===== src/rtl/pe_ctx_sequencer_if.sv =====
// Bundle between the array-level configuration/control side and one PE context
// sequencer: config write port, program start/stall/abort, status pulses and
// the full set of PE register-file/FU control lines.
//   master : configuration/control side (drives cfg_*, start*, stall, abort)
//   slave  : the sequencer (drives status and PE control lines)
interface pe_ctx_sequencer_if #(
    parameter int unsigned DEPTH = 16,
    parameter int unsigned LCW   = 8
);
    localparam int unsigned AW = $clog2(DEPTH);

    logic            cfg_we;
    logic [AW-1:0]   cfg_addr;
    logic [59:0]     cfg_data;
    logic            start;
    logic [AW-1:0]   start_pc;
    logic [LCW-1:0]  loop_count;
    logic            stall;
    logic            abort;

    logic            busy;
    logic            done;
    logic            hazard;
    logic            cfg_err;
    logic [AW-1:0]   pc_out;

    logic [8:0]      control_in;
    logic [8:0]      control_out;
    logic [5:0]      control_reg_1;
    logic [5:0]      control_reg_2;
    logic [5:0]      control_put_in;
    logic [5:0]      control_put_out;
    logic [5:0]      control_send;
    logic [3:0]      control_pe2fu_1;
    logic [3:0]      control_pe2fu_2;
    logic            write_back;
    logic            ld;
    logic            ld_write;

    modport master (
        output cfg_we, cfg_addr, cfg_data, start, start_pc, loop_count, stall, abort,
        input  busy, done, hazard, cfg_err, pc_out,
        input  control_in, control_out, control_reg_1, control_reg_2,
               control_put_in, control_put_out, control_send,
               control_pe2fu_1, control_pe2fu_2, write_back, ld, ld_write
    );

    modport slave (
        input  cfg_we, cfg_addr, cfg_data, start, start_pc, loop_count, stall, abort,
        output busy, done, hazard, cfg_err, pc_out,
        output control_in, control_out, control_reg_1, control_reg_2,
               control_put_in, control_put_out, control_send,
               control_pe2fu_1, control_pe2fu_2, write_back, ld, ld_write
    );
endinterface


===== src/rtl/pe_ctx_sequencer.sv =====
// Context sequencer for one PE register-file/FU slice. Holds DEPTH 60-bit
// control words, replays a program of consecutive words (optionally looped)
// on start, and is the sole driver of the PE control lines.
// Ports:
//   CLK, RST_N : clock (rising edge) and asynchronous active-low reset
//   bus        : slave side of pe_ctx_sequencer_if (config, start/stall/abort,
//                status pulses, pc_out and all PE control outputs; all registered)
module pe_ctx_sequencer #(
    parameter int unsigned DEPTH = 16,
    parameter int unsigned LCW   = 8
) (
    input  logic                CLK,
    input  logic                RST_N,
    pe_ctx_sequencer_if.slave   bus
);
    localparam int unsigned AW = $clog2(DEPTH);
    localparam int unsigned CW = 60;

    // Idle word: ld=1 keeps the register file from writing, FU operands read 0.
    localparam logic [CW-1:0] NOP_WORD = 60'h2FF_0000_0000_0000;

    typedef struct packed {
        logic       last;
        logic       ld_write;
        logic       ld;
        logic       write_back;
        logic [3:0] pe2fu_2;
        logic [3:0] pe2fu_1;
        logic [5:0] send;
        logic [5:0] put_out;
        logic [5:0] put_in;
        logic [5:0] reg_2;
        logic [5:0] reg_1;
        logic [8:0] ctl_out;
        logic [8:0] ctl_in;
    } ctx_t;

    typedef enum logic [1:0] {
        S_IDLE  = 2'd0,
        S_RUN   = 2'd1,
        S_DRAIN = 2'd2
    } state_t;

    ctx_t            mem [DEPTH];

    state_t          state_q, state_d;
    logic [AW-1:0]   pc_q, pc_d;
    logic [AW-1:0]   base_q, base_d;
    logic [LCW-1:0]  iter_q, iter_d;

    logic [CW-2:0]   word_q, word_d;
    logic            busy_q, busy_d;
    logic            done_q, done_d;
    logic            hazard_q, hazard_d;
    logic            cfg_err_q, cfg_err_d;

    ctx_t            iss_c;
    logic            hz_c;
    logic            cfg_ok_c;

    assign cfg_ok_c = bus.cfg_we && (state_q == S_IDLE);

    // Context memory: not reset, written only while idle.
    always_ff @(posedge CLK) begin
        if (cfg_ok_c) begin
            mem[bus.cfg_addr] <= ctx_t'(bus.cfg_data);
        end
    end

    // Word at pc with the write-port collision fix: write-back takes the port.
    always_comb begin
        iss_c = mem[pc_q];
        hz_c  = iss_c.write_back && (!iss_c.ld || iss_c.ld_write) &&
                (iss_c.put_in == iss_c.put_out);
        if (hz_c) begin
            iss_c.ld       = 1'b1;
            iss_c.ld_write = 1'b0;
        end
    end

    // State register and program counters.
    always_ff @(posedge CLK or negedge RST_N) begin
        if (!RST_N) begin
            state_q <= S_IDLE;
            pc_q    <= '0;
            base_q  <= '0;
            iter_q  <= '0;
        end else begin
            state_q <= state_d;
            pc_q    <= pc_d;
            base_q  <= base_d;
            iter_q  <= iter_d;
        end
    end

    // Next-state and program-counter sequencing; abort overrides everything.
    always_comb begin
        state_d = state_q;
        pc_d    = pc_q;
        base_d  = base_q;
        iter_d  = iter_q;
        if (bus.abort) begin
            state_d = S_IDLE;
        end else begin
            case (state_q)
                S_IDLE: begin
                    if (bus.start) begin
                        state_d = S_RUN;
                        pc_d    = bus.start_pc;
                        base_d  = bus.start_pc;
                        iter_d  = bus.loop_count;
                    end
                end
                S_RUN: begin
                    if (!bus.stall) begin
                        if (!iss_c.last) begin
                            pc_d = pc_q + AW'(1);
                        end else if (iter_q != '0) begin
                            iter_d = iter_q - LCW'(1);
                            pc_d   = base_q;
                        end else begin
                            state_d = S_DRAIN;
                        end
                    end
                end
                S_DRAIN: state_d = S_IDLE;
                default: state_d = S_IDLE;
            endcase
        end
    end

    // Next values of the registered outputs; NOP unless a word is issued.
    always_comb begin
        word_d    = NOP_WORD[CW-2:0];
        hazard_d  = 1'b0;
        done_d    = 1'b0;
        busy_d    = (state_d != S_IDLE);
        cfg_err_d = bus.cfg_we && (state_q != S_IDLE);
        if (!bus.abort) begin
            case (state_q)
                S_RUN: begin
                    if (!bus.stall) begin
                        word_d   = iss_c[CW-2:0];
                        hazard_d = hz_c;
                    end
                end
                S_DRAIN: done_d = 1'b1;
                default: ;
            endcase
        end
    end

    // Output registers.
    always_ff @(posedge CLK or negedge RST_N) begin
        if (!RST_N) begin
            word_q    <= NOP_WORD[CW-2:0];
            busy_q    <= 1'b0;
            done_q    <= 1'b0;
            hazard_q  <= 1'b0;
            cfg_err_q <= 1'b0;
        end else begin
            word_q    <= word_d;
            busy_q    <= busy_d;
            done_q    <= done_d;
            hazard_q  <= hazard_d;
            cfg_err_q <= cfg_err_d;
        end
    end

    assign bus.busy            = busy_q;
    assign bus.done            = done_q;
    assign bus.hazard          = hazard_q;
    assign bus.cfg_err         = cfg_err_q;
    assign bus.pc_out          = pc_q;
    assign bus.ld_write        = word_q[58];
    assign bus.ld              = word_q[57];
    assign bus.write_back      = word_q[56];
    assign bus.control_pe2fu_2 = word_q[55:52];
    assign bus.control_pe2fu_1 = word_q[51:48];
    assign bus.control_send    = word_q[47:42];
    assign bus.control_put_out = word_q[41:36];
    assign bus.control_put_in  = word_q[35:30];
    assign bus.control_reg_2   = word_q[29:24];
    assign bus.control_reg_1   = word_q[23:18];
    assign bus.control_out     = word_q[17:9];
    assign bus.control_in      = word_q[8:0];
endmodule


===== src/flat_wrapper.sv =====
// flat-port wrapper written by rule: the top's interface ports become plain ports
module pe_ctx_sequencer_flat 
#(
    parameter int unsigned DEPTH = 16,
    parameter int unsigned LCW   = 8
)
  (CLK, RST_N, bus_cfg_we, bus_cfg_addr, bus_cfg_data, bus_start, bus_start_pc, bus_loop_count, bus_stall, bus_abort, bus_busy, bus_done, bus_hazard, bus_cfg_err, bus_pc_out, bus_control_in, bus_control_out, bus_control_reg_1, bus_control_reg_2, bus_control_put_in, bus_control_put_out, bus_control_send, bus_control_pe2fu_1, bus_control_pe2fu_2, bus_write_back, bus_ld, bus_ld_write);
  pe_ctx_sequencer_if #(.DEPTH(DEPTH), .LCW(LCW)) bus_i ();
  input  logic CLK;
  input  logic RST_N;
  input wire logic [$bits(bus_i.cfg_we)-1:0] bus_cfg_we;
  input wire logic [$bits(bus_i.cfg_addr)-1:0] bus_cfg_addr;
  input wire logic [$bits(bus_i.cfg_data)-1:0] bus_cfg_data;
  input wire logic [$bits(bus_i.start)-1:0] bus_start;
  input wire logic [$bits(bus_i.start_pc)-1:0] bus_start_pc;
  input wire logic [$bits(bus_i.loop_count)-1:0] bus_loop_count;
  input wire logic [$bits(bus_i.stall)-1:0] bus_stall;
  input wire logic [$bits(bus_i.abort)-1:0] bus_abort;
  output wire logic [$bits(bus_i.busy)-1:0] bus_busy;
  output wire logic [$bits(bus_i.done)-1:0] bus_done;
  output wire logic [$bits(bus_i.hazard)-1:0] bus_hazard;
  output wire logic [$bits(bus_i.cfg_err)-1:0] bus_cfg_err;
  output wire logic [$bits(bus_i.pc_out)-1:0] bus_pc_out;
  output wire logic [$bits(bus_i.control_in)-1:0] bus_control_in;
  output wire logic [$bits(bus_i.control_out)-1:0] bus_control_out;
  output wire logic [$bits(bus_i.control_reg_1)-1:0] bus_control_reg_1;
  output wire logic [$bits(bus_i.control_reg_2)-1:0] bus_control_reg_2;
  output wire logic [$bits(bus_i.control_put_in)-1:0] bus_control_put_in;
  output wire logic [$bits(bus_i.control_put_out)-1:0] bus_control_put_out;
  output wire logic [$bits(bus_i.control_send)-1:0] bus_control_send;
  output wire logic [$bits(bus_i.control_pe2fu_1)-1:0] bus_control_pe2fu_1;
  output wire logic [$bits(bus_i.control_pe2fu_2)-1:0] bus_control_pe2fu_2;
  output wire logic [$bits(bus_i.write_back)-1:0] bus_write_back;
  output wire logic [$bits(bus_i.ld)-1:0] bus_ld;
  output wire logic [$bits(bus_i.ld_write)-1:0] bus_ld_write;
  assign bus_i.cfg_we = bus_cfg_we;
  assign bus_i.cfg_addr = bus_cfg_addr;
  assign bus_i.cfg_data = bus_cfg_data;
  assign bus_i.start = bus_start;
  assign bus_i.start_pc = bus_start_pc;
  assign bus_i.loop_count = bus_loop_count;
  assign bus_i.stall = bus_stall;
  assign bus_i.abort = bus_abort;
  assign bus_busy = bus_i.busy;
  assign bus_done = bus_i.done;
  assign bus_hazard = bus_i.hazard;
  assign bus_cfg_err = bus_i.cfg_err;
  assign bus_pc_out = bus_i.pc_out;
  assign bus_control_in = bus_i.control_in;
  assign bus_control_out = bus_i.control_out;
  assign bus_control_reg_1 = bus_i.control_reg_1;
  assign bus_control_reg_2 = bus_i.control_reg_2;
  assign bus_control_put_in = bus_i.control_put_in;
  assign bus_control_put_out = bus_i.control_put_out;
  assign bus_control_send = bus_i.control_send;
  assign bus_control_pe2fu_1 = bus_i.control_pe2fu_1;
  assign bus_control_pe2fu_2 = bus_i.control_pe2fu_2;
  assign bus_write_back = bus_i.write_back;
  assign bus_ld = bus_i.ld;
  assign bus_ld_write = bus_i.ld_write;
  pe_ctx_sequencer #(.DEPTH(DEPTH), .LCW(LCW)) u_core (.CLK(CLK), .RST_N(RST_N), .bus(bus_i));
endmodule

===== config.mk =====
export PLATFORM = asap7
export DESIGN_NAME = pe_ctx_sequencer_flat
export DESIGN_NICKNAME = d
export VERILOG_FILES = /design/src/rtl/pe_ctx_sequencer_if.sv /design/src/rtl/pe_ctx_sequencer.sv /design/src/flat_wrapper.sv
export SDC_FILE = /design/constraint.sdc
export NUM_CORES = 1
export LEC_CHECK = 0
export ABC_AREA = 1
export BUFFER_PORTS_ARGS = -buffer_cell BUFx4_ASAP7_75t_R
export CAP_MARGIN = 20
export CORE_ASPECT_RATIO = 1.2
export CORE_UTILIZATION = 54
export CORNER = TC
export DETAILED_ROUTE_END_ITERATION = 6
export PLACE_DENSITY = 0.76
export SYNTH_ARGS = -nofsm -noshare
export SYNTH_HDL_FRONTEND = slang
export SYNTH_SLANG_ARGS = --single-unit

===== constraint.sdc =====
# times in ps, capacitances in fF
create_clock -name CLK -period 300 [get_ports CLK]
set_input_delay 30 -clock CLK [delete_from_list [all_inputs] [get_ports CLK]]
set_output_delay 30 -clock CLK [all_outputs]
set_load 2 [all_outputs]

==> After elaboration in Yosys (flattened, before gate mapping) <==
Memories as Yosys holds them, arrays and structs flattened.
Index checks and enable logic that the tools add are counted.
{ "word_totals": {"regBits": 81, "latch_bits": 0, "mem_bits_rw": 960, "romBits": 0, "in_bits": 82, "out_inout_bits": 67, "word_cells": 62, "memories": 1} }
{ "memory_table": {"columns": ["name", "words", "word_bits", "rd", "rd_clocked_by_memory_dff", "write_ports", "line", "source"], "rows": [
  ["u_core.mem", 16, 60, 1, 0, 1, "pe_ctx_sequencer.sv:44", "ctx_t mem [DEPTH];"]
]} }
{ "classes": {"n_addsub": 2, "multipliers": 0, "div_mod_pow": 0, "order_cmp": 0, "n_eq_ne": 8, "shifts": 0, "muxes": 27, "bitwise": 1, "n_reduce_logical": 14} }
{ "op_table": {"columns": ["op", "count"], "rows": [
  ["two-way mux 59 bit", 3],
  ["two-way mux 8 bit", 4],
  ["two-way mux 4 bit", 4],
  ["case mux 8 bit (2 select lines)", 1],
  ["two-way mux 2 bit", 6],
  ["case mux 4 bit (2 select lines)", 1],
  ["nonzero test 8 bit", 1],
  ["subtractor 8 x 1 -> 8 bit (second input constant)", 1],
  ["two-way mux 1 bit", 7],
  ["== test 6 bit", 1],
  ["AND reduction 6 bit", 1],
  ["nonzero test 2 bit", 3],
  ["AND reduction 5 bit", 1],
  ["adder 4 x 1 -> 4 bit (second input constant)", 1],
  ["logical AND 1 bit", 4],
  ["inequality test 2 x 1 -> 1 bit (second input constant)", 2],
  ["inequality test 2 bit (second input constant)", 2],
  ["case mux 2 bit (2 select lines)", 1],
  ["inequality test 3 bit (second input constant)", 1],
  ["AND reduction 3 bit", 1],
  ["== test 2 x 1 -> 1 bit (second input constant)", 1],
  ["== test 2 bit (second input constant)", 1],
  ["zero test 2 bit", 1],
  ["zero test 1 bit", 1],
  ["2 further kinds", 2]
]} }

==> Depth between registers and ports, before layout <==
Gate-level depths: netlist of the first run.
An unclocked memory read counts as a cell.
{ "logic_depth": {"word_depth": 9, "depth_mapped": 14} }

==> Least setup slack after synthesis of the first run <==
Ideal clock, no wire load.
{ "synth_path": {"kind": "register -> register", "startpoint": "reg u_core.state_q[0]", "endpoint": "reg u_core.iter_q[7]", "setup_time_ps": 26.8, "t_arrival_ps": 292.1, "required_ps": 273.2, "setup_slack_ps": -18.9, "stages_incl_launch_ff": 12, "period_less_slack_ps": 318.9, "path_cell_list": "DFFASRHQNx1 -> NAND2x1 -> OR3x1 -> BUFx3 -> AND2x2 -> AO21x1 -> BUFx4f -> AOI21x1 -> BUFx4f -> INVx4 -> NOR2x1 -> OAI21x1"} }
{ "synth_between": {"elab_chain_cells": 3} }
{ "synth_lines": {"columns": ["item", "line", "source"], "rows": [
  ["start: declaration", "pe_ctx_sequencer.sv:46", "state_t state_q, state_d;"],
  ["start signal: assignment", "pe_ctx_sequencer.sv:89", "state_q <= state_d;"],
  ["== test 2 x 1 -> 1 bit or zero test 2 bit (tied branches)", "pe_ctx_sequencer.sv:105", "case (state_q)"],
  ["inequality test 2 x 1 -> 1 bit (no source line) (tied with other cells)", null, null],
  ["AND reduction 6 bit (no source line)", null, null],
  ["end signal: assignment", "pe_ctx_sequencer.sv:92", "iter_q <= iter_d;"],
  ["end: declaration", "pe_ctx_sequencer.sv:49", "logic [LCW-1:0] iter_q, iter_d;"]
]} }
Parallel ways exist; a longest one is shown, timed or not.
A chain may end at the register's enable or synchronous reset.

==> Worst setup path in the final report of the first run <==
{ "layout_path": {"startpoint": "reg u_core.pc_q[0], in the netlist u_core.bus.pc_out[0]", "endpoint": "reg u_core.pc_q[3], in the netlist u_core.bus.pc_out[3]"} }
{ "layout_between": {"elab_chain_cells": 4} }
{ "layout_lines": {"columns": ["item", "line", "source"], "rows": [
  ["start: declaration", "pe_ctx_sequencer.sv:47", "logic [AW-1:0] pc_q, pc_d;"],
  ["start signal: assignment", "pe_ctx_sequencer.sv:90", "pc_q <= pc_d;"],
  ["memory read (16 x 60 bit) or adder 4 x 1 -> 4 bit (tied branches)", null, null],
  ["two-way mux 4 bit", "pe_ctx_sequencer.sv:116", "if (!iss_c.last) begin"],
  ["two-way mux 4 bit", "pe_ctx_sequencer.sv:115", "if (!bus.stall) begin"],
  ["case mux 4 bit (2 select lines)", "pe_ctx_sequencer.sv:105", null]
]} }
Parallel ways exist; a longest one is shown, timed or not. The select of a mux whose other input is x is not followed.

==> results of run 1 <==
-- flip-flops by register name, indices dropped and copies added, names as in the netlist --
name,flops
u_core.base_q,4
u_core.bus.busy,1
u_core.bus.cfg_err,1
u_core.bus.done,1
u_core.bus.hazard,1
u_core.bus.pc_out,4
u_core.iter_q,8
u_core.mem,960
u_core.state_q,2
u_core.word_q,59
-- final timing paths --
kind,startpoint,end
worst max-delay path,u_core.bus.pc_out[0]$_DFFE_PN0P_,u_core.bus.pc_out[3]$_DFFE_PN0P_
worst min-delay path,RST_N,u_core.iter_q[4]$_DFFE_PN0P_
worst max register to register,u_core.bus.pc_out[0]$_DFFE_PN0P_,u_core.bus.pc_out[3]$_DFFE_PN0P_
worst min register to register,u_core.iter_q[7]$_DFFE_PN0P_,u_core.iter_q[7]$_DFFE_PN0P_
max in group asynchronous,RST_N,u_core.word_q[54]$_DFF_PN1_
min in group CLK,bus_cfg_data[12],u_core.mem[12][12]$_DFFE_PP_
-- critical path: stages (launching register included) --
cell,delay [ps]
DFFASRHQNx1_ASAP7_75t_R,67
BUFx6f_ASAP7_75t_R,31
INVx11_ASAP7_75t_R,16
NAND2x2_ASAP7_75t_R,17
NOR2x1_ASAP7_75t_R,16
NOR2x1_ASAP7_75t_R,16
NAND2x1_ASAP7_75t_R,16
OAI21x1_ASAP7_75t_R,12
AOI21x1_ASAP7_75t_R,21
NOR2x2_ASAP7_75t_R,21
BUFx6f_ASAP7_75t_R,24
NOR2x2_ASAP7_75t_R,19
BUFx6f_ASAP7_75t_R,23
NOR3x1_ASAP7_75t_R,11
AOI21x1_ASAP7_75t_R,14
-- metrics by stage --
| step | setup WS (ps) | utilization, % | TNS, ps | power, mW |
|---|---|---|---|---|
| 2_1_floorplan | -14.0 | - | -404 | 14.0 |
| 3_3_place_gp | -45.2 | 57.7 | -3711 | 15.1 |
| 3_5_place_dp | -45.9 | 57.7 | -4909 | 15.2 |
| 4_1_cts | -51.2 | 61.6 | -2048 | 18.6 |
| 5_1_grt | -60.1 | 62.1 | -2945 | 19.2 |
| 6_report | -54.1 | 62.1 | -2645 | 18.7 |
-- kinds of logic (layout without fill, tap and decap cells) --
kind of cell           count (synthesis)  count (layout)  synth area share, %
AO/OA/AOI/OAI                       1908            1908                 27.5
flip-flops                          1041            1041                 46.2
XOR/XNOR                               9               9                0.214
buffers and inverters                600            1000                 6.31
AND/OR/NAND/NOR                     1511            1511                 19.8
other                                  1              81              0.00650
-- layer usage --
metal  up-vias  track usage, %  routed length, um  part of all wire (%)
M5           2            1.36                213                   1.4
M3        2901            26.6               7690                    49
M7           -               0                  0                     0
M4         186            2.21               1860                    12
M1       17853               -                  -                     -
M2       25745            32.1               5800                    37
M6           0               0                  1                0.0064
-- cell usage in the layout (no fill, tap or decap), types with 123 or more instances in the layout --
cell,n
OAI21x1_ASAP7_75t_R,151
DFFHQNx1_ASAP7_75t_R,960
BUFx4_ASAP7_75t_R,148
BUFx3_ASAP7_75t_R,184
NOR2x1_ASAP7_75t_R,1143
BUFx2_ASAP7_75t_R,197
OR3x1_ASAP7_75t_R,163
BUFx6f_ASAP7_75t_R,170
AO21x1_ASAP7_75t_R,1336
AOI21x1_ASAP7_75t_R,123
-- final cells by class --
| type | instances | area, um2 | share of cell area [%] |
|---|---|---|---|
| multi-input cells | 3428 | 322 | 42.0 |
| repair buffers | 775 | 89.6 | 11.7 |
| flip-flops and latches | 1041 | 311 | 40.5 |
| tie cells | 81 | 3.54 | 0.462 |
| repair inverters | 1 | 0.0875 | 0.0114 |
| clock inverters | 12 | 1.65 | 0.215 |
| well taps | 356 | 10.4 | 1.35 |
| inverters | 123 | 5.90 | 0.770 |
| clock buffers | 89 | 22.8 | 2.98 |
-- power by group --
part           internal [mW]  switching [mW]  total (mW)  leakage (nW)
logic                   4.43            3.91        8.34           386
registers               6.32           0.993        7.31           233
clock network           1.61            1.45        3.07          36.8
-- what timing repair did --
action                                   CTS  global route
resized for setup                        119            81
gates cloned                              14            11
pin swaps                                 31            52
hold buffers                             187             0
endpoints found under the setup margin   965           475
setup buffers                             16            15
endpoints found under the hold margin   1016             0
==> summary.md, run 1 <==
| Metric | Value |
|---|---|
| Area growth from synthesis to layout | 13.9% |
| Clock buffer count from CTS | 54 |
| Synth cell count leaders | AO21x1_ASAP7_75t_R (1336), NOR2x1_ASAP7_75t_R (1159), DFFHQNx1_ASAP7_75t_R (960) |
| Worst-case register-to-register setup slack | -54 ps |
| Weighted congestion reported at the end of routability-driven placement | 0.570 |
| Cell depth of the worst flop-to-flop path | 14 |
| Slew at the pin closest to its max-slew limit | 216 ps |
| Number of I/O pins | 149 |
| Initial DRT Pass Iterations | 4 |
| Count of final max-slew check failures | 0 |
| Post-synth top flop | DFFHQNx1_ASAP7_75t_R |
| Number of antenna-violating nets in the routed design | 0 |
| PortBufs | 148 |
| Maximum frequency from static timing analysis | 2820 MHz |
| Initial cell density of the core | 54.5% |
| Synth area leader | DFFHQNx1_ASAP7_75t_R |
| Count of antenna diodes in the layout | 0 |
| Slew headroom | 32.6% |
| HPWL after detailed placement | 9890 um |
| Unique masters post-synth | 36 |
| Number of max-cap violations | 0 |
| Setup repair after global routing missed its margin | true |
| Area of all placed cells without fillers | 767 um2 |
| Number of violations reported at the end of detailed-routing iteration 0 | 1134 |
| Most area-consuming cells after synthesis | DFFHQNx1_ASAP7_75t_R (42%), AO21x1_ASAP7_75t_R (17%), NOR2x1_ASAP7_75t_R (15%) |
| Min cycle time layout | 354 ps |
| Arrival time of data at the critical path endpoint | 438 ps |
| Fraction of post-synthesis cell area in the top cell type by area | 41.6% |
| Placed Area | 712 um2 |
| Synthesized area divided by synthesized cell count | 0.133 um2 |
| Worst min-delay path category | input pin to async pin |
| Placeable Area | 1230 um2 |
| Area of the mapped netlist | 673 um2 |
| Final Net Count | 5587 |
| Fill count | 6031 |
| Insertion delay to the later sink of the worst-skew pair | 112 ps |
| Kind of end point of the critical path | flop |
| Post-synthesis instance total | 5070 |
| Total die area | 1390 um2 |
| Cell at the root of the clock tree | BUFx8_ASAP7_75t_R |
| Clock buffer depth | 3 |
| Synth warnings | 1 |
| Global-route congestion overflow total | 0 |
| Width of the die | 34.2 um |
| Clock-pin transition on the worst setup and hold timing paths | 19 ps |
| Share of the cycle needed by the critical path after routing | 118% |
| Die Height | 40.7 um |
| Power density over cell area | 24400 nW/um2 |
| Finish-stage setup viols | 101 |
| Number of sinks on the clock net | 1041 |
| Clock tree from TritonCTS | done |
| Worst Setup Path Type | flop to flop |
| Fraction of final layout cells with drive strength greater than 1 | 21.5% |
| Post-DR vias/cell | 7.91 |
| Startpoint class of the critical path | flop |
| # placed instances | 5563 |
| Leakage component of the power | 656 nW |
| Hold_ws | 7.53 ps |
| Maximum number of pins on one net before global-route repair | 81 |
| Crit Path Max Fanout | 13 |
| Most common cell in the synthesized netlist | AO21x1_ASAP7_75t_R |
| Clk_skew | 13.4 ps |
| Data required time at the worst endpoint | 384 ps |
| Htree depth | 2 |
| Count of state elements after synthesis | 1041 |
| Count of vias placed by the detailed router | 46687 |
| Average detailed-routed wire length per instance | 2.64 um |
| DRC viols | 0 |
| Sequential cell area fraction in the yosys report | 46.2% |
| Finished Layout Cells | 5906 |
| Outcome | complete, but fails checks |
| Routed wire length | 15600 um |
| Global-route wire length before repair | 23100 um |
| Crit path setup slack, layout | -54.1 ps |
| Peak supply drop | 12.2 mV |
| Global Route Usage Sum | 12.8% |
| Violated checks | setup timing |
| Asr flop ratio synth | 7.78% |
| Placement row count | 142 |
| Number of global-route vias before repair | 41208 |
| Number of endpoints with negative hold slack in the final report | 0 |
Note: power is estimated with default switching activity, not from simulation.
==> inputs of run 2 (changes only) <==
ABC_AREA = unset   (was 1)
==> run 2 against run 1 <==
Against the previous run: the run still ends with setup timing unresolved; utilization is 0.20 points lower; setup slack got worse by 49 ps; first-iteration DRC count grew 5.8%; critical path type unchanged; largest cell class unchanged.
==> summary.md, run 2 <==
| Metric | Value |
|---|---|
| Insertion delay to the later sink of the worst-skew pair | 107 ps (-5 ps) |
| DRC viols | 0 (unchanged) |
| Worst Setup Path Type | flop to flop |
| Width of the die | 34.5 um (+0.85%) |
| Cell depth of the worst flop-to-flop path | 11 (-3) |
| Post-DR vias/cell | 7.59 (-4.0%) |
| Clock buffer count from CTS | 51 (-5.6%) |
| Min-Delay Endpoint | u_core.mem[11][22]$_DFFE_PP_ |
| Htree depth | 2 (unchanged) |
| Placement row count | 144 (+1.4%) |
| Area growth from synthesis to layout | 14.1% |
| Most frequent standard cell in the layout excluding fill and tap cells | AO21x1_ASAP7_75t_R |
| Hold_ws | 7.07 ps (-0.457 ps) |
| Worst-case setup slack after placement | -96.1 ps (-50.2 ps) |
| Number of flip-flops under the largest register name | 960 (unchanged) |
| Slew headroom | 28.2% (-4.4 points) |
| Number of I/O pins | 149 (unchanged) |
| Count of final max-slew check failures | 0 (unchanged) |
| Share of the cycle needed by the critical path after routing | 135% (+16 points) |
| Global Route Usage Sum | 12.4% (-0.45 points) |
| Synth area leader | DFFHQNx1_ASAP7_75t_R |
| Number of endpoints with negative hold slack in the final report | 0 (unchanged) |
| Outcome | complete, but fails checks |
| HPWL after detailed placement | 9710 um (-1.9%) |
| Global-route congestion overflow total | 0 (unchanged) |
| Data required time at the worst endpoint | 382 ps (-2 ps) |
| PortBufs | 148 (unchanged) |
| Internal power summed over all cells | 12.0 mW (-3.2%) |
| Weighted congestion reported at the end of routability-driven placement | 0.585 (+2.5%) |
| Total die area | 1420 um2 (+1.7%) |
| Final Net Count | 5981 (+7.1%) |
| Routed wire length | 15200 um (-2.1%) |
| Start of the worst register-to-register path | u_core.bus.pc_out[0]$_DFFE_PN0P_ |
| Total power after layout | 17.5 mW (-6.5%) |
| Clock-pin transition on the worst setup and hold timing paths | 19 ps (about the same) |
| Crit path setup slack, layout | -104 ps (-49.5 ps) |
| R2R Path End | u_core.word_q[10]$_DFF_PN0_ |
| Hold path startpoint | bus_cfg_data[22] |
| Count of vias placed by the detailed router | 47798 (+2.4%) |
| Startpoint class of the critical path | flop |
| Wire length the detailed router placed on M2 | 5800 um (about the same) |
| Setup repair after global routing missed its margin | true |
| Placeable Area | 1260 um2 (+2.3%) |
| Arrival time of data at the critical path endpoint | 485 ps (+48 ps) |
| Synthesized area divided by synthesized cell count | 0.127 um2 (-4.2%) |
| Worst-case register-to-register setup slack | -104 ps (-49 ps) |
| Asr flop ratio synth | 7.78% (unchanged) |
| Unique masters post-synth | 35 (-2.8%) |
| Fraction of final layout cells with drive strength greater than 1 | 28.7% (+7.1 points) |
| Number of violations reported at the end of detailed-routing iteration 0 | 1200 (+5.8%) |
| Cell at the root of the clock tree | BUFx8_ASAP7_75t_R |
| Peak supply drop | 10.3 mV (-16%) |
| Uppermost metal layer occupied by signal nets | M5 |
| Regs by FF count | u_core.mem (960), u_core.word_q (59), u_core.iter_q (8) |
| Instance count along the most critical hold path | 4 |
| Average detailed-routed wire length per instance | 2.42 um (-8.2%) |
| M3 WL post-DR | 7480 um (-2.7%) |
| Count of state elements after synthesis | 1041 (unchanged) |
| Fraction of post-synthesis cell area in the top cell type by area | 40.9% (-0.74 points) |
| Number of antenna-violating nets in the routed design | 0 (unchanged) |
| Clock share of power | 16.2% (-0.2 points) |
| Crit Path Max Fanout | 39 (+26) |
| Routed length on M4 | 1780 um (-4.4%) |
| Clock buffer depth | 3 (unchanged) |
| Maximum frequency from static timing analysis | 2480 MHz (-12%) |
| Synth cell count leaders | AO21x1_ASAP7_75t_R (1187), NOR2x1_ASAP7_75t_R (972), DFFHQNx1_ASAP7_75t_R (960) |
| Min cycle time layout | 404 ps (+49.5 ps) |
| Combinational power share | 44.3% (-0.3 points) |
| Sequential cell area fraction in the yosys report | 45.3% (-0.82 points) |
| Most common cell in the synthesized netlist | AO21x1_ASAP7_75t_R |
| Proportion of power drawn by flip-flops and latches | 39.5% (+0.4 points) |
| Maximum number of pins on one net before global-route repair | 79 (-2.5%) |
| Kind of end point of the critical path | flop |
| Number of global-route vias before repair | 42627 (+3.4%) |
| Post-synthesis instance total | 5387 (+6.3%) |
| Number of sinks on the clock net | 1041 (unchanged) |
| Finish-stage setup viols | 73 (-28%) |
| Largest register by flop count | u_core.mem |
| Die Height | 41.0 um (+0.86%) |
| Net switching share of the total power | 31.6% (-2.4 points) |
| Worst min-delay path category | input pin to flop |
| Power density over cell area | 22400 nW/um2 (-8.3%) |
| Post-synth top flop | DFFHQNx1_ASAP7_75t_R |
| Clk_skew | 12.0 ps (-1.43 ps) |
| Most area-consuming cells after synthesis | DFFHQNx1_ASAP7_75t_R (41%), AO21x1_ASAP7_75t_R (15%), NOR2x1_ASAP7_75t_R (12%) |
| Initial cell density of the core | 54.3% (-0.24 points) |
| Power dissipated by switching net loads | 5.53 mW (-13%) |
| Initial DRT Pass Iterations | 4 (unchanged) |
| Leakage component of the power | 673 nW (+2.6%) |
| Synth warnings | 1 (unchanged) |
| Count of antenna diodes in the layout | 0 (unchanged) |
| Number of max-cap violations | 0 (unchanged) |
| Clock tree from TritonCTS | done |
| Global-route wire length before repair | 22800 um (-1.4%) |
| Area of the mapped netlist | 685 um2 (+1.8%) |
| Slew at the pin closest to its max-slew limit | 230 ps (+14.1 ps) |
| Highest-count cells in the layout ignoring fill and taps | AO21x1_ASAP7_75t_R (1185), NOR2x1_ASAP7_75t_R (971), DFFHQNx1_ASAP7_75t_R (960) |
| Violated checks | setup timing |
## run 2: how the worst max path moves through the flow
stage | from | endpoint | slack [ps] | cells past startpoint
global route | u_core.bus.pc_out[0]$_DFFE_PN0P_ | u_core.word_q[57]$_DFF_PN1_ | -101 | 11
finish | u_core.bus.pc_out[0]$_DFFE_PN0P_ | u_core.word_q[10]$_DFF_PN0_ | -104 | 11
CTS | u_core.bus.pc_out[0]$_DFFE_PN0P_ | u_core.word_q[57]$_DFF_PN1_ | -90 | 10
detailed placement | u_core.bus.pc_out[0]$_DFFE_PN0P_ | u_core.word_q[57]$_DFF_PN1_ | -96 | 10
global placement | u_core.bus.pc_out[0]$_DFFE_PN0P_ | u_core.word_q[57]$_DFF_PN1_ | -94 | 10
floorplan | u_core.bus.pc_out[0]$_DFFE_PN0P_ | u_core.bus.hazard$_DFF_PN0_ | -74 | 10
## run 2: per-layer routing
metal | vias up | global-route usage, %
M4 | 148 | 2.07
M7 | - | 0
M1 | 18669 | -
M5 | 0 | 1.26
M3 | 2799 | 25.8
M6 | 0 | 0
M2 | 26182 | 30.8
## run 2: power groups by stage
stage	logic [mW]	registers, mW	clock network, mW
finish	7.75	6.91	2.84
floorplan	6.00	6.96	0
CTS	7.31	6.91	2.84
global placement	7.03	7.03	0
global route	8.06	6.97	2.95
detailed placement	7.09	7.04	0
## run 2: through the flow
step	utilization [%]	TNS (ps)	cells	cell area, um2
floorplan	-	-3154	5467	690
global placement	58.0	-8881	5964	732
detailed placement	58.0	-10725	5964	732
CTS	61.0	-4504	6252	770
global route	62.0	-5597	6301	782
finish	62.0	-5190	6301	782
## run 2: layout make-up
type	instances	area, um2
clock buffers	92	21.3
clock inverters	2	0.146
fillers	6277	480
inverters	366	16.3
multi-input cells	3506	325
flip-flops and latches	1041	311
well taps	361	10.5
tie cells	81	3.54
repair buffers	852	94.4
## run 2: logic make-up after synthesis
kind of cell | Yosys count | synth area share [%]
xor+xnor | 3 | 0.0702
compound gates | 1764 | 24.9
buf+inv | 839 | 7.45
other cells | 1 | 0.00638
simple gates | 1739 | 22.3
flops | 1041 | 45.3
## run 2: worst max-delay path: stages (launching register included)
cell                     delay, ps
DFFASRHQNx1_ASAP7_75t_R         67
BUFx3_ASAP7_75t_R               30
BUFx6f_ASAP7_75t_R              23
BUFx6f_ASAP7_75t_R              26
BUFx24_ASAP7_75t_R              31
AND2x4_ASAP7_75t_R              36
AO21x1_ASAP7_75t_R              21
OR2x2_ASAP7_75t_R               22
OA211x2_ASAP7_75t_R             35
OR3x1_ASAP7_75t_R               29
INVx1_ASAP7_75t_R               10
OA21x2_ASAP7_75t_R              21
## run 2: timing repair
| action | in CTS | in global routing |
|---|---|---|
| hold endpoints to repair | 1067 | 3 |
| gates cloned | 3 | 21 |
| setup buffers | 11 | 28 |
| pin swaps | 10 | 26 |
| resized for setup | 63 | 124 |
| hold buffers | 180 | 2 |
| endpoints found under the setup margin | 1014 | 143 |
==> inputs of run 3 (changes only) <==
PLACE_DENSITY = 0.73   (was 0.76)
clock period = 402 ps   (was 300 ps; I/O delays follow)
==> run 3 against run 2 <==
Against the previous run: the run still ends with setup timing unresolved; combinational power fell by 32%; clock power fell by 22%; wire length fell by 3.9%; first-iteration DRC count barely moved; cell area fell by 4.9%; final cell count fell by 5.4%; register-to-register slack improved by 86 ps; critical path type unchanged; highest routed layer is now M6.
==> summary.md, run 3 (same netlist as run 2, synthesis figures left out) <==
| Metric | Value |
|---|---|
| Outcome | complete, but fails checks |
| Violated checks | setup timing |
| Leakage component of the power | 603 nW (-10%) |
| Launching instance or port of the critical path | u_core.bus.pc_out[0]$_DFFE_PN0P_ |
| Number of sinks on the clock net | 1041 (unchanged) |
| Global Route Usage Sum | 12.0% (-0.37 points) |
| Count of antenna diodes in the layout | 0 (unchanged) |
| Htree depth | 2 (unchanged) |
| Fraction of final layout cells with drive strength greater than 1 | 24.2% (-4.5 points) |
| # placed instances | 5670 (-4.9%) |
| Maximum frequency from static timing analysis | 2390 MHz (-3.7%) |
| Die Height | 41.0 um (unchanged) |
| DRC viols | 0 (unchanged) |
| Hold path startpoint | bus_cfg_we |
| Largest register by flop count | u_core.mem |
| Worst-case setup slack after placement | -6.32 ps (+89.8 ps) |
| Cell with the biggest individual delay on the critical path | DFFASRHQNx1_ASAP7_75t_R |
| Number of antenna-violating nets in the routed design | 0 (unchanged) |
| Startpoint class of the critical path | flop |
| Worst min-delay path category | input pin to flop |
| Number of max-cap violations | 0 (unchanged) |
| Clock share of power | 17.6% (+1.4 points) |
| Crit Path Max Fanout | 54 (+38%) |
| Power dissipated by switching net loads | 4.01 mW (-27%) |
| Total die area | 1420 um2 (unchanged) |
| Cell depth of the worst flop-to-flop path | 9 (-2) |
| Peak supply drop | 6.74 mV (-34%) |
| Min-Delay Endpoint | u_core.bus.cfg_err$_DFF_PN0_ |
| Slew at the pin closest to its max-slew limit | 175 ps (-54.3 ps) |
| Instance count along the most critical hold path | 5 (+1) |
| Clock tree from TritonCTS | done |
| Ordered list of cells on the worst path | BUFx8 > OA211x2 > OR4x1 > NAND3x1 > BUFx3 > AND3x1 > OR3x1 > OA21x2 > AO21x1 |
| Setup repair after global routing missed its margin | true |
| Kind of cell with the highest combined delay on the critical path | simple AND/OR/NAND/NOR gates |
| Count of vias placed by the detailed router | 45936 (-3.9%) |
| HPWL after detailed placement | 8460 um (-13%) |
| Number of I/O pins | 149 (unchanged) |
| Area growth from synthesis to layout | 8.52% |
| Width of the die | 34.5 um (unchanged) |
| Average detailed-routed wire length per instance | 2.46 um (+1.6%) |
| Number of flip-flops under the largest register name | 960 (unchanged) |
| Global-route wire length before repair | 22000 um (-3.6%) |
| Min cycle time layout | 419 ps (+15.7 ps) |
| Number of endpoints with negative hold slack in the final report | 0 (unchanged) |
| Most frequent standard cell in the layout excluding fill and tap cells | AO21x1_ASAP7_75t_R |
| Maximum number of pins on one net before global-route repair | 78 (-1.3%) |
| R2R Path End | u_core.bus.pc_out[2]$_DFFE_PN0P_ |
| Number of buffer and inverter stages on the critical path | 2 (-3) |
| Number of global-route vias before repair | 40334 (-5.4%) |
| PortBufs | 148 (unchanged) |
| Count of final max-slew check failures | 0 (unchanged) |
| Highest-count cells in the layout ignoring fill and taps | AO21x1_ASAP7_75t_R (1186), NOR2x1_ASAP7_75t_R (972), DFFHQNx1_ASAP7_75t_R (960) |
| Initial cell density of the core | 54.3% (unchanged) |
| Regs by FF count | u_core.mem (960), u_core.word_q (59), u_core.iter_q (8) |
| Finished Layout Cells | 5962 (-5.4%) |
| Routed wire length | 14700 um (-3.9%) |
| Insertion delay to the later sink of the worst-skew pair | 113 ps (+6 ps) |
| Slew headroom | 45.2% (+17 points) |
| Post-layout util | 58.9% (-3.0 points) |
| Placeable Area | 1260 um2 (unchanged) |
| Finish-stage setup viols | 20 (-73%) |
| Initial DRT Pass Iterations | 4 (unchanged) |
| Cell at the root of the clock tree | BUFx8_ASAP7_75t_R |
| Start of the worst register-to-register path | u_core.bus.pc_out[0]$_DFFE_PN0P_ |
| Net switching share of the total power | 31.8% (+0.18 points) |
| Worst-case register-to-register setup slack | -17 ps (+86 ps) |
| Clk_skew | 15.5 ps (+3.54 ps) |
| Data required time at the worst endpoint | 492 ps (+111 ps) |
| Maximum cell stage delay along the critical path | 67 ps (about the same) |
| Arrival time of data at the critical path endpoint | 510 ps (+24 ps) |
| Post-DR vias/cell | 7.70 (+1.6%) |
| Crit path setup slack, layout | -17.3 ps (+86.3 ps) |
| Clock buffer depth | 3 (unchanged) |
| Proportion of power drawn by flip-flops and latches | 40.9% (+1.4 points) |
| Final Net Count | 5639 (-5.7%) |
| CP Depth | 9 (-2) |
| Internal power summed over all cells | 8.62 mW (-28%) |
| Clock-pin transition on the worst setup and hold timing paths | 18 ps (about the same) |
| Clock buffer count from CTS | 52 (+2.0%) |
| Combinational power share | 41.6% (-2.7 points) |
| Global-route congestion overflow total | 0 (unchanged) |
| Worst Setup Path Type | flop to flop |
| Placement row count | 144 (unchanged) |
| Share of the cycle needed by the critical path after routing | 104% (-30 points) |
| Power density over cell area | 17000 nW/um2 (-24%) |
| Number of violations reported at the end of detailed-routing iteration 0 | 1201 (+0.083%) |
| Kind of end point of the critical path | flop |
| Weighted congestion reported at the end of routability-driven placement | 0.566 (-3.1%) |
[run 3: cell count changes in the layout (fill, tap and decap cells not counted), moves of 4 or more]
cell / before / now
BUFx6f_ASAP7_75t_R: 162 / 61
AND3x1_ASAP7_75t_R: 45 / 49
BUFx12f_ASAP7_75t_R: 41 / 10
BUFx2_ASAP7_75t_R: 202 / 173
BUFx24_ASAP7_75t_R: 8 / 12
BUFx4f_ASAP7_75t_R: 26 / 16
BUFx10_ASAP7_75t_R: 5 / 16
AND2x2_ASAP7_75t_R: 194 / 207
BUFx3_ASAP7_75t_R: 286 / 84
AND2x4_ASAP7_75t_R: 17 / 4
INVx3_ASAP7_75t_R: 2 / 11
BUFx8_ASAP7_75t_R: 9 / 15
[run 3: timing repair]
item	in CTS	in global routing
endpoints found under the hold margin	1024	0
setup buffers	2	15
gates cloned	1	10
pin swaps	2	14
endpoints found under the setup margin	4	34
hold buffers	168	0
[run 3: worst max-delay path by stage]
stage | endpoint | slack [ps]
3_3_place_gp | u_core.word_q[57]$_DFF_PN1_ | 2
5_1_grt | u_core.bus.pc_out[2]$_DFFE_PN0P_ | -10
4_1_cts | u_core.word_q[23]$_DFF_PN0_ | -2
2_1_floorplan | u_core.word_q[57]$_DFF_PN1_ | 22
3_5_place_dp | u_core.word_q[57]$_DFF_PN1_ | -6
6_report | u_core.bus.pc_out[2]$_DFFE_PN0P_ | -17
[run 3: routing by layer]
metal	vias to the layer above	GRT usage, %	routed length [um]
M7	-	0	0
M6	0	0	11
M5	4	1.45	215
M4	175	1.70	1400
M3	2361	25.2	7240
M2	25407	29.7	5790
M1	17989	-	-
[run 3: final cells by class]
cell class	count	area, um2
clock buffers	81	21.6
clock inverters	17	1.81
fillers	6517	518
inverters	366	16.4
multi-input cells	3506	324
flip-flops and latches	1041	311
well taps	361	10.5
tie cells	81	3.54
repair buffers	509	55.4
[run 3: power groups by stage]
stage	registers, mW	clock network [mW]	logic, mW
after floorplan	5.20	0	4.43
after global placement	5.26	0	4.96
after detailed placement	5.26	0	4.98
after CTS	5.17	2.23	5.08
after global routing	5.21	2.31	5.49
final	5.16	2.22	5.25
[run 3: per-stage QoR]
| stage | power (mW) | area, um2 | TNS, ps | hold WS, ps |
|---|---|---|---|---|
| after floorplan | 9.63 | 689 | 0 | 13.5 |
| after global placement | 10.2 | 702 | 0 | 64.5 |
| after detailed placement | 10.2 | 702 | -6.52 | 64.0 |
| after CTS | 12.5 | 739 | -16.3 | 0.611 |
| after global routing | 13.0 | 744 | -70.9 | 2.75 |
| final | 12.6 | 744 | -118 | 7.53 |
[run 3: worst register-to-register path, stage by stage (launching register included)]
cell and delay (ps):
DFFASRHQNx1_ASAP7_75t_R 67, BUFx8_ASAP7_75t_R 43, OA211x2_ASAP7_75t_R 87, OR4x1_ASAP7_75t_R 45, NAND3x1_ASAP7_75t_R 34, BUFx3_ASAP7_75t_R 36, AND3x1_ASAP7_75t_R 28, OR3x1_ASAP7_75t_R 16
OA21x2_ASAP7_75t_R 21, AO21x1_ASAP7_75t_R 24
